[config.mk]
export PLATFORM = ihp-sg13g2
export DESIGN_NAME = time_counter
export DESIGN_NICKNAME = d
export VERILOG_FILES = /design/src/rtl/time_counter.sv
export SDC_FILE = /design/constraint.sdc
export NUM_CORES = 1
export LEC_CHECK = 0
export BUFFER_PORTS_ARGS = -buffer_cell sg13g2_buf_1
export CAP_MARGIN = 15
export CORE_MARGIN = 24
export CORE_UTILIZATION = 54
export DETAILED_ROUTE_END_ITERATION = 10
export PLACE_DENSITY = 0.8
export REMOVE_ABC_BUFFERS = 1
export SYNTH_ARGS = -nofsm -noshare
export SYNTH_HDL_FRONTEND = slang
export SYNTH_SLANG_ARGS = --single-unit
[constraint.sdc]
create_clock -name clk -period 1.45 [get_ports clk]
set_input_delay 0 -clock clk [delete_from_list [all_inputs] [get_ports clk]]
set_output_delay 0 -clock clk [all_outputs]
set_load 0.02 [all_outputs]
[src/rtl/time_counter.sv]
// BCD timekeeping core: hh:mm:ss in 24 h and 12 h form, plus display digit-scan select.
// Latency: digits update one clock after a qualifying pulse; 12 h digits and pm follow hr0/hr1 combinationally.
// Backpressure: none; each en_1hz/inc_min/inc_hr pulse is consumed in the cycle it arrives.
module time_counter #(
  parameter int SCAN_W = 17
) (
  input  logic       clk,
  input  logic       rst_n,
  input  logic       en_1hz,
  input  logic       set_mode,
  input  logic       inc_min,
  input  logic       inc_hr,
  output logic [3:0] sec0,
  output logic [3:0] sec1,
  output logic [3:0] min0,
  output logic [3:0] min1,
  output logic [3:0] hr0,
  output logic [3:0] hr1,
  output logic [3:0] hr0_12hr,
  output logic [3:0] hr1_12hr,
  output logic       pm,
  output logic       day_tick,
  output logic [1:0] scan_sel
);

  logic              tick;
  logic              sec0_max;
  logic              sec1_max;
  logic              min0_max;
  logic              min1_max;
  logic              hr_max;
  logic              sec_wrap;
  logic              min_wrap;
  logic              min_step;
  logic              hr_step;
  logic              day_wrap;
  logic [SCAN_W-1:0] scan_cnt;

  // Seconds only count in run mode; set_mode is sampled alongside en_1hz,
  // so a tick arriving as set_mode rises is dropped.
  assign tick = en_1hz & ~set_mode;

  // Wrap compares use >= so a glitched non-BCD digit falls back into range.
  assign sec0_max = (sec0 >= 4'd9);
  assign sec1_max = (sec1 >= 4'd5);
  assign min0_max = (min0 >= 4'd9);
  assign min1_max = (min1 >= 4'd5);
  assign hr_max   = ((hr1 >= 4'd2) && (hr0 >= 4'd3)) || (hr1 >= 4'd3);

  assign sec_wrap = tick & sec0_max & sec1_max;
  assign min_wrap = min0_max & min1_max;

  // In set mode the increment buttons drive minutes/hours directly and no
  // carry propagates between fields; in run mode only carries advance them.
  assign min_step = set_mode ? inc_min : sec_wrap;
  assign hr_step  = set_mode ? inc_hr  : (sec_wrap & min_wrap);
  assign day_wrap = ~set_mode & sec_wrap & min_wrap & hr_max;

  // Seconds digits: units 0..9, tens 0..5.
  always_ff @(posedge clk or negedge rst_n) begin
    if (!rst_n) begin
      sec0 <= 4'd0;
      sec1 <= 4'd0;
    end else if (tick) begin
      if (sec0_max) begin
        sec0 <= 4'd0;
        sec1 <= sec1_max ? 4'd0 : sec1 + 4'd1;
      end else begin
        sec0 <= sec0 + 4'd1;
      end
    end
  end

  // Minutes digits: same structure as seconds, advanced by carry or inc_min.
  always_ff @(posedge clk or negedge rst_n) begin
    if (!rst_n) begin
      min0 <= 4'd0;
      min1 <= 4'd0;
    end else if (min_step) begin
      if (min0_max) begin
        min0 <= 4'd0;
        min1 <= min1_max ? 4'd0 : min1 + 4'd1;
      end else begin
        min0 <= min0 + 4'd1;
      end
    end
  end

  // Hours digits: 00..23 BCD, 23 wraps to 00, x9 carries into the tens digit.
  always_ff @(posedge clk or negedge rst_n) begin
    if (!rst_n) begin
      hr0 <= 4'd0;
      hr1 <= 4'd0;
    end else if (hr_step) begin
      if (hr_max) begin
        hr0 <= 4'd0;
        hr1 <= 4'd0;
      end else if (hr0 >= 4'd9) begin
        hr0 <= 4'd0;
        hr1 <= hr1 + 4'd1;
      end else begin
        hr0 <= hr0 + 4'd1;
      end
    end
  end

  // Day pulse registered so it is high in the same cycle the display shows 00:00:00.
  always_ff @(posedge clk or negedge rst_n) begin
    if (!rst_n) begin
      day_tick <= 1'b0;
    end else begin
      day_tick <= day_wrap;
    end
  end

  // Free-running scan divider; keeps running in set mode.
  always_ff @(posedge clk or negedge rst_n) begin
    if (!rst_n) begin
      scan_cnt <= '0;
    end else begin
      scan_cnt <= scan_cnt + 1'b1;
    end
  end

  assign scan_sel = scan_cnt[SCAN_W-1 -: 2];

  // 24 h -> 12 h via BCD subtract-12: 00 shows 12, 13..23 drop by 12 with a
  // borrow from the tens digit when the units digit is below 2.
  always_comb begin
    hr0_12hr = hr0;
    hr1_12hr = hr1;
    pm       = (hr1 >= 4'd2) || ((hr1 == 4'd1) && (hr0 >= 4'd2));
    if ((hr1 == 4'd0) && (hr0 == 4'd0)) begin
      hr1_12hr = 4'd1;
      hr0_12hr = 4'd2;
    end else if ((hr1 >= 4'd2) || ((hr1 == 4'd1) && (hr0 >= 4'd3))) begin
      if (hr0 >= 4'd2) begin
        hr0_12hr = hr0 - 4'd2;
        hr1_12hr = hr1 - 4'd1;
      end else begin
        hr0_12hr = hr0 + 4'd8;
        hr1_12hr = hr1 - 4'd2;
      end
    end
  end

endmodule

Yosys cells after proc, flatten, opt, wreduce, memory -nomap -nowiden --
Cells that the tools add are included.
Cells by class: bitwise logic cells 9, add/subtract/negate cells 11, multiplexer cells 16, eq/ne operators 1, $lt $le $gt $ge 9, reductions and logical operators 13
Operators by type and width (count):
- $mux W4 | 14
- $add A4 B1 Y4 const B | 6
- $add A17 B1 Y17 const B | 1
- $ge A4 B2 Y1 const B | 4
- $ge A4 B4 Y1 const B | 3
- $and A1 B1 Y1 | 8
- $ge A4 B3 Y1 const B | 2
- $logic_not A4 Y1 | 2
- $sub A4 B2 Y4 const B | 2
- $reduce_and A2 Y1 | 3
- $add A4 B4 Y4 const B | 1
- $eq A4 B1 Y1 const B | 1
- $logic_and A1 B1 Y1 | 4
- $sub A4 B1 Y4 const B | 1
- $logic_or A1 B1 Y1 | 3
- $mux W1 | 2
- $reduce_bool A2 Y1 | 1
- $not A1 Y1 | 1
Storage, ports and cells: word-level logic and storage cells 67, flip-flop bits (word level) 42, output and inout port bits 36, input bits 6

Longest topological paths before layout --
Gate-level depths: netlist of the first run.
depth after elaboration 7, depth in mapped cells 6, gate-level depth less buffers 5

Worst setup path before layout of the first run --
OpenSTA, ideal clock, no wires.
path kind reg-to-reg, start register hr0[0], end register hr1[0], path slack 0.327 ns, buffers on the path 1, cell stages (with the launch flop) 7, period minus slack after synthesis 1.123 ns, arrival time 1.001 ns, library setup time 0.122 ns, required time 1.328 ns, path through dfrbpq_1 -> buf_2 -> nand2_1 -> a21o_1 -> a21oi_1 -> nor2b_2 -> mux2_1
Between the ends: longest elaborated chain between the ends 5, elaborated cells on any way between the ends 7, those cells by class order compare (2); mux (1); reduce/logical (4)
RTL lines:
- from (decl) | RTL line 17 | output logic [3:0] hr0,
- from (signal assigned) | RTL line 102 | hr0 <= hr0 + 4'd1;
- $ge A4 B2 Y1 | RTL line 48 | assign hr_max = ((hr1 >= 4'd2) && (hr0 >= 4'd3)) || (hr1 >= 4'd3);
- $logic_and A1 B1 Y1 | RTL line 48
- $logic_or A1 B1 Y1 | RTL line 48
- $reduce_bool A2 Y1 (no line)
- $reduce_and A2 Y1 (no line)
- to (signal assigned) | RTL line 100 | hr1 <= hr1 + 4'd1;
- to (decl) | RTL line 18 | output logic [3:0] hr1,
Parallel ways exist; a longest one is shown, timed or not. A chain may end at the register's enable or synchronous reset.

Final worst setup path of the first run --
start register sec0[3], end register hr0[0]
Between the ends: longest elaborated chain between the ends 5
RTL lines:
- from (decl) | RTL line 13 | output logic [3:0] sec0,
- from (signal assigned) | RTL line 69 | sec0 <= sec0 + 4'd1;
- $ge A4 B4 Y1 | RTL line 44 | assign sec0_max = (sec0 >= 4'd9);
- $and A1 B1 Y1 (2 in a row) | RTL line 50 | assign sec_wrap = tick & sec0_max & sec1_max;
- $and A1 B1 Y1 | RTL line 56 | assign hr_step = set_mode ? inc_hr : (sec_wrap & min_wrap);
- $mux W1 | RTL line 56
Every way passes these cells.

==> results by group, run 1 <==
Logic synthesis
  – Synth cell types: 31
  – Top-area cell type share of the netlist area: 52.64%
  – Count of state elements after synthesis: 38
  – Syn. warnings: 1
  – Synth top area cells: dfrbpq_1, o21ai_1, xnor2_1
  – Area leader, netlist: dfrbpq_1
  – Sequential-to-total area share from yosys stat: 52.64%
  – Syn Std Cell Area: 3536 sq um
  – Synth Area per Inst: 16.76 sq um
  – Synth Flop Type: dfrbpq_1
  – Mapped Cells: 211

Detailed routing
  – Vias per cell: 5.859
  – WL final: 5991 um
  – DR iter-0 viols: 50
  – DR vias: 1,535
  – Remaining DRCs: 0
  – Total iterations of the first detailed-routing run: 4
  – Final antenna-violating net count: 0
  – WL/cell: 22.87 um

Final layout
  – Finished Core Util: 64.82%
  – Finished Layout Cells: 262
  – Most frequent cells in the layout: buf_1, dfrbpq_1, o21ai_1, nor2_1, nand2_1
  – Fill cells: 324
  – Synthesis-to-finish area growth: 11.75%
  – # diodes: 0
  – Most common cell after layout, fill and taps aside: buf_1
  – Share of cells above drive strength 1: 5.344%
  – Final net count: 268

Clock tree
  – Clock Path Buffers: 2
  – Clock Pin Slew Worst Setup and Hold Paths: 0.04 ns
  – CTS root buffer: buf_4
  – Clock Latency Late Sink: 0.21 ns
  – CTS resizes: 0
  – Hold_buf cts: 0
  – Post-CTS Setup Inserts: 0
  – CTS buffer count: 9
  – CTS tree: built
  – H-tree Lvls: 3
  – Sink Count: 38

STA
  – Final Cycle Share: 85.97%
  – Relative slew slack: 90.90%
  – Worst slew pin tran: 0.2283 ns
  – Fmax: 0.8022 GHz
  – Fin Setup TNS: 0 ns
  – Fin. Hold Viols: 0
  – Slew Viols, Final: 0
  – Setup Viol. Count Final: 0
  – RSZ-0062 raised after global routing: no
  – Pins over their fanout limit: 0
  – Post-layout min period: 1.247 ns
  – Setup ws final: 0.2034 ns
  – Final Skew: 0.004216 ns

Die
  – Core Box Area: 6096 sq um
  – # IOs: 42
  – Rows: 20
  – Tapcells: 0
  – Die H: 128.9 um
  – Initial Utilization: 58.01%
  – Die Span X: 128.9 um
  – Die area: 16,620 sq um

Critical path
  – WP buf/inv: 1
  – CP delay by family, top: simple AND/OR/NAND/NOR gates
  – Worst Setup Start Kind: flip-flop
  – Setup Crit Path Kind: flip-flop to flip-flop
  – Crit path capture type: flip-flop
  – Slowest CP cell: dfrbpq_1
  – WP data required: 1.55 ns
  – Worst EP arrival: 1.35 ns
  – CP peak stage delay: 0.23 ns
  – Worst-path cell chain: nand3b_1 > nor3_2 > a22oi_1 > buf_1 > nor3_1 > a21o_1
  – Maximum fanout along the worst path: 6

Global routing
  – Grt ovf: 0
  – Antenna violations before repair: 0
  – Largest net degree at the start of global routing: 9
  – First-pass GRT wire length: 9381 um
  – Vias in the first global route: 1,535
  – Total GRT Usage: 5.110%

Hold path
  – Min-delay worst type: primary input to async pin

Placed design
  – Pre-CTS setup slack: 0.2130 ns
  – RD Place Congestion: 0.4763
  – DP HPWL: 4730 um
  – Port-buffer cells: 35
  – Placed Cells: 251

Power and ir drop
  – Total power: 3415 uW
  – Maximum vdd ir drop: 14,230 uV
  – Pleak: 0.1486 uW
  – Power per cell area: 864.2 nW/um^2

Run
  – Max Cap Violations: 0

Status
  – Outcome: completed
-- synth_stat cells, types with 2 or more instances --
cell type / count
mux2_1: 5
buf_1: 11
inv_1: 13
nor4_1: 2
xor2_1: 5
nor3_1: 6
nor2_1: 18
nand3_1: 11
a21o_1: 3
buf_4: 2
a22oi_1: 3
nand4_1: 4
dfrbpq_1: 38
a21oi_1: 7
o21ai_1: 32
nor3_2: 2
xnor2_1: 12
nor2b_1: 2
nand3b_1: 3
nand2_1: 17
nand2b_1: 5
-- area by class of cell --
cell class | instances | area, sq um | area share, %
clock buffers | 9 | 130.6 | 3.306
clock inverters | 2 | 10.89 | 0.2755
inverters | 13 | 70.76 | 1.791
multi-input cells | 145 | 1479 | 37.42
flip-flops and latches | 38 | 1862 | 47.11
tie cells | 6 | 43.55 | 1.102
repair buffers | 49 | 355.6 | 8.999
-- logic make-up after synthesis --
family | synth area share [%]
buffers and inverters | 5.336
and+or+nand+nor | 20.27
AOI/OAI and AO/OA | 12.00
other | 0.2052
muxes | 2.566
DFF | 52.64
xor gates and xnor gates | 6.978
-- registers in the layout, summed over array words and instances (netlist names) --
| signal | cells |
|---|---|
| scan_cnt | 17 |
| hr0 | 4 |
| min0 | 4 |
| sec0 | 4 |
| min1 | 3 |
| sec1 | 3 |
| hr1 | 2 |
| day_tick | 1 |
-- power by group --
| group | internal, uW | switching, uW | total [uW] |
|---|---|---|---|
| Clock | 231 | 220 | 451 |
| Sequential | 1720 | 206 | 1930 |
| Combinational | 376 | 658 | 1030 |
-- per-stage QoR --
stage,hold WS (ns),instance area [sq um]
3_3_place_gp,0.2615,3810
2_1_floorplan,0.09701,3455
3_5_place_dp,0.2669,3810
5_1_grt,0.07350,3952
6_report,0.07870,3952
4_1_cts,0.07496,3952
-- routing by layer --
metal	global-route usage, %	wire length, um	up-vias
Metal5	0	0	-
Metal4	0	112	0
Metal3	7.486	2471	34
Metal2	13.69	3408	657
Metal1	-	-	844
-- worst register-to-register path, stage delays in order (launching register included) --
cell,delay [ns]
dfrbpq_1,0.23
nand3b_1,0.19
nor3_2,0.18
a22oi_1,0.17
buf_1,0.17
nor3_1,0.10
a21o_1,0.09
-- worst paths after layout --
path	startpoint	to	slack, ns	cells past startpoint
worst max-delay path	sec0[3]	hr0[0]	0.20	6
worst min-delay path	rst_n	scan_cnt[14]	0.08	1
worst max register to register	sec0[3]	hr0[0]	0.20	6
worst min register to register	scan_cnt[16]	scan_cnt[16]	0.27	1
max in group asynchronous	rst_n	min0[2]	0.90	3
min in group clk	inc_min	min0[1]	0.11	5
(Power assumes the default switching activity.)
==> run 2: changes to the inputs <==
--- a/config.mk
+++ b/config.mk
@@ -7,10 +7,11 @@
 export LEC_CHECK = 0
 export BUFFER_PORTS_ARGS = -buffer_cell sg13g2_buf_1
 export CAP_MARGIN = 15
+export CORE_ASPECT_RATIO = 0.6
 export CORE_MARGIN = 24
-export CORE_UTILIZATION = 54
+export CORE_UTILIZATION = 50
 export DETAILED_ROUTE_END_ITERATION = 10
-export PLACE_DENSITY = 0.8
+export PLACE_DENSITY = 0.75
 export REMOVE_ABC_BUFFERS = 1
 export SYNTH_ARGS = -nofsm -noshare
 export SYNTH_HDL_FRONTEND = slang
==> results by group, run 2 (synthesized netlist as in run 1, its figures left out) <==
Status
  – Outcome: completed

Critical path
  – Setup Crit Path Kind: flip-flop to flip-flop
  – WP data required: 1.55 ns
  – Maximum fanout along the worst path: 6
  – Crit path capture type: flip-flop
  – Reg2reg setup slack: 0.24 ns
  – Worst EP arrival: 1.31 ns
  – Worst Setup Start Kind: flip-flop
  – Worst Reg-to-Reg Cells: 6

Global routing
  – Antenna violations before repair: 0
  – Grt ovf: 0
  – Vias in the first global route: 1,587
  – First-pass GRT wire length: 9633 um
  – Largest net degree at the start of global routing: 9
  – Total GRT Usage: 4.843%

Placed design
  – Placed Cells: 253
  – Pre-CTS setup slack: 0.1801 ns
  – RD Place Congestion: 0.4727
  – Port-buffer cells: 35
  – DP HPWL: 5051 um

Final layout
  – Finished Layout Cells: 267
  – Max reg flops: 17
  – # diodes: 0
  – Most common cell after layout, fill and taps aside: buf_1
  – Fill cells: 346
  – Share of cells above drive strength 1: 7.116%
  – Synthesis-to-finish area growth: 13.03%
  – Largest register by flop count: scan_cnt
  – Final net count: 273
  – Most frequent cells in the layout: buf_1, dfrbpq_1, o21ai_1, nor2_1, nand2_1

Detailed routing
  – Total iterations of the first detailed-routing run: 4
  – DR vias: 1,588
  – DR iter-0 viols: 76
  – Remaining DRCs: 0
  – Vias per cell: 5.948
  – Routed wl Metal4: 62 um
  – Metal3 routed WL: 3066 um
  – WL Metal2: 3124 um
  – Final antenna-violating net count: 0
  – WL/cell: 23.42 um
  – WL final: 6252 um

STA
  – Post-layout min period: 1.214 ns
  – Setup Viol. Count Final: 0
  – Fin. Hold Viols: 0
  – Pins over their fanout limit: 0
  – Fmax: 0.8236 GHz
  – Setup ws final: 0.2358 ns
  – Slew Viols, Final: 0
  – Worst slew pin tran: 0.2291 ns
  – Final Cycle Share: 83.74%
  – Relative slew slack: 90.86%
  – Fin Setup TNS: 0 ns
  – Final Skew: 0.004141 ns
  – RSZ-0062 raised after global routing: no

Die
  – Die H: 113.1 um
  – Core Box Area: 6561 sq um
  – Die Span X: 156.6 um
  – # IOs: 42
  – Die area: 17,710 sq um
  – Rows: 16
  – Tapcells: 0
  – Initial Utilization: 53.90%

Clock tree
  – Clock Latency Late Sink: 0.22 ns
  – CTS tree: built
  – CTS buffer count: 9
  – H-tree Lvls: 3
  – Clock Pin Slew Worst Setup and Hold Paths: 0.04 ns
  – Sink Count: 38
  – CTS root buffer: buf_4
  – Clock Path Buffers: 2
  – CTS resizes: 0

Run
  – Max Cap Violations: 0

Power and ir drop
  – Power per cell area: 864.4 nW/um^2
  – Maximum vdd ir drop: 12,000 uV
  – Pleak: 0.1788 uW

Hold path
  – Min-delay worst type: primary input to async pin
run 2: cell types whose count changed in the layout (fill, tap and decap cells not counted), sizes merged:
cell / previous run / this run
buf: 58 / 63
run 2: repair_timing:
action / 4_1_cts / 5_1_grt
setup buffers: 0 / 3
hold buffers: 0 / 0
setup endpoints to repair: 0 / 1
run 2: final cells by class:
cell class | instances | area, sq um | share of cell area (%)
clock inverter | 2 | 10.89 | 0.2724
multi-input combinational | 145 | 1479 | 36.99
tie | 6 | 43.55 | 1.089
clock buffer | 9 | 130.6 | 3.268
sequential | 38 | 1862 | 46.57
timing repair buffer | 54 | 401.0 | 10.03
inverter | 13 | 70.76 | 1.770
run 2: worst paths after layout:
check                        startpoint      endpoint
max in group asynchronous         rst_n       sec0[1]
setup reg to reg                sec0[3]        hr1[0]
hold / removal                    rst_n       min0[1]
min in group clk                inc_min       min0[1]
hold reg to reg            scan_cnt[16]  scan_cnt[16]
setup / recovery                sec0[3]        hr1[0]
run 2: per-stage QoR:
stage	total power, uW	hold WS [ns]	instance area [sq um]	utilization, %
2_1_floorplan	2599	0.09701	3455	-
3_3_place_gp	2997	0.2651	3832	58.41
3_5_place_dp	3010	0.2721	3832	58.41
4_1_cts	3462	0.09966	3974	60.56
5_1_grt	3641	0.1045	3997	60.92
6_report	3455	0.1044	3997	60.92
run 2: worst max-delay path, stage by stage, from the launching register on:
cell and delay [ns]:
dfrbpq_1 0.24, nand3b_1 0.20, nor3_2 0.18, a22oi_1 0.10, buf_2 0.13, nor2b_2 0.07
mux2_1 0.17
run 2: metal layers:
metal   global-route usage, %  up-vias  share of wire (%)
Metal1                      -      852                  -
Metal4                      0        0               0.99
Metal3                  8.726       19                 49
Metal2                  10.88      717                 50
Metal5                      0        -                  0
run 2: report_power, final:
part           internal [uW]  total (uW)  switching (uW)
clock network            231         454             223
logic                    387        1060             674
registers               1720        1940             216
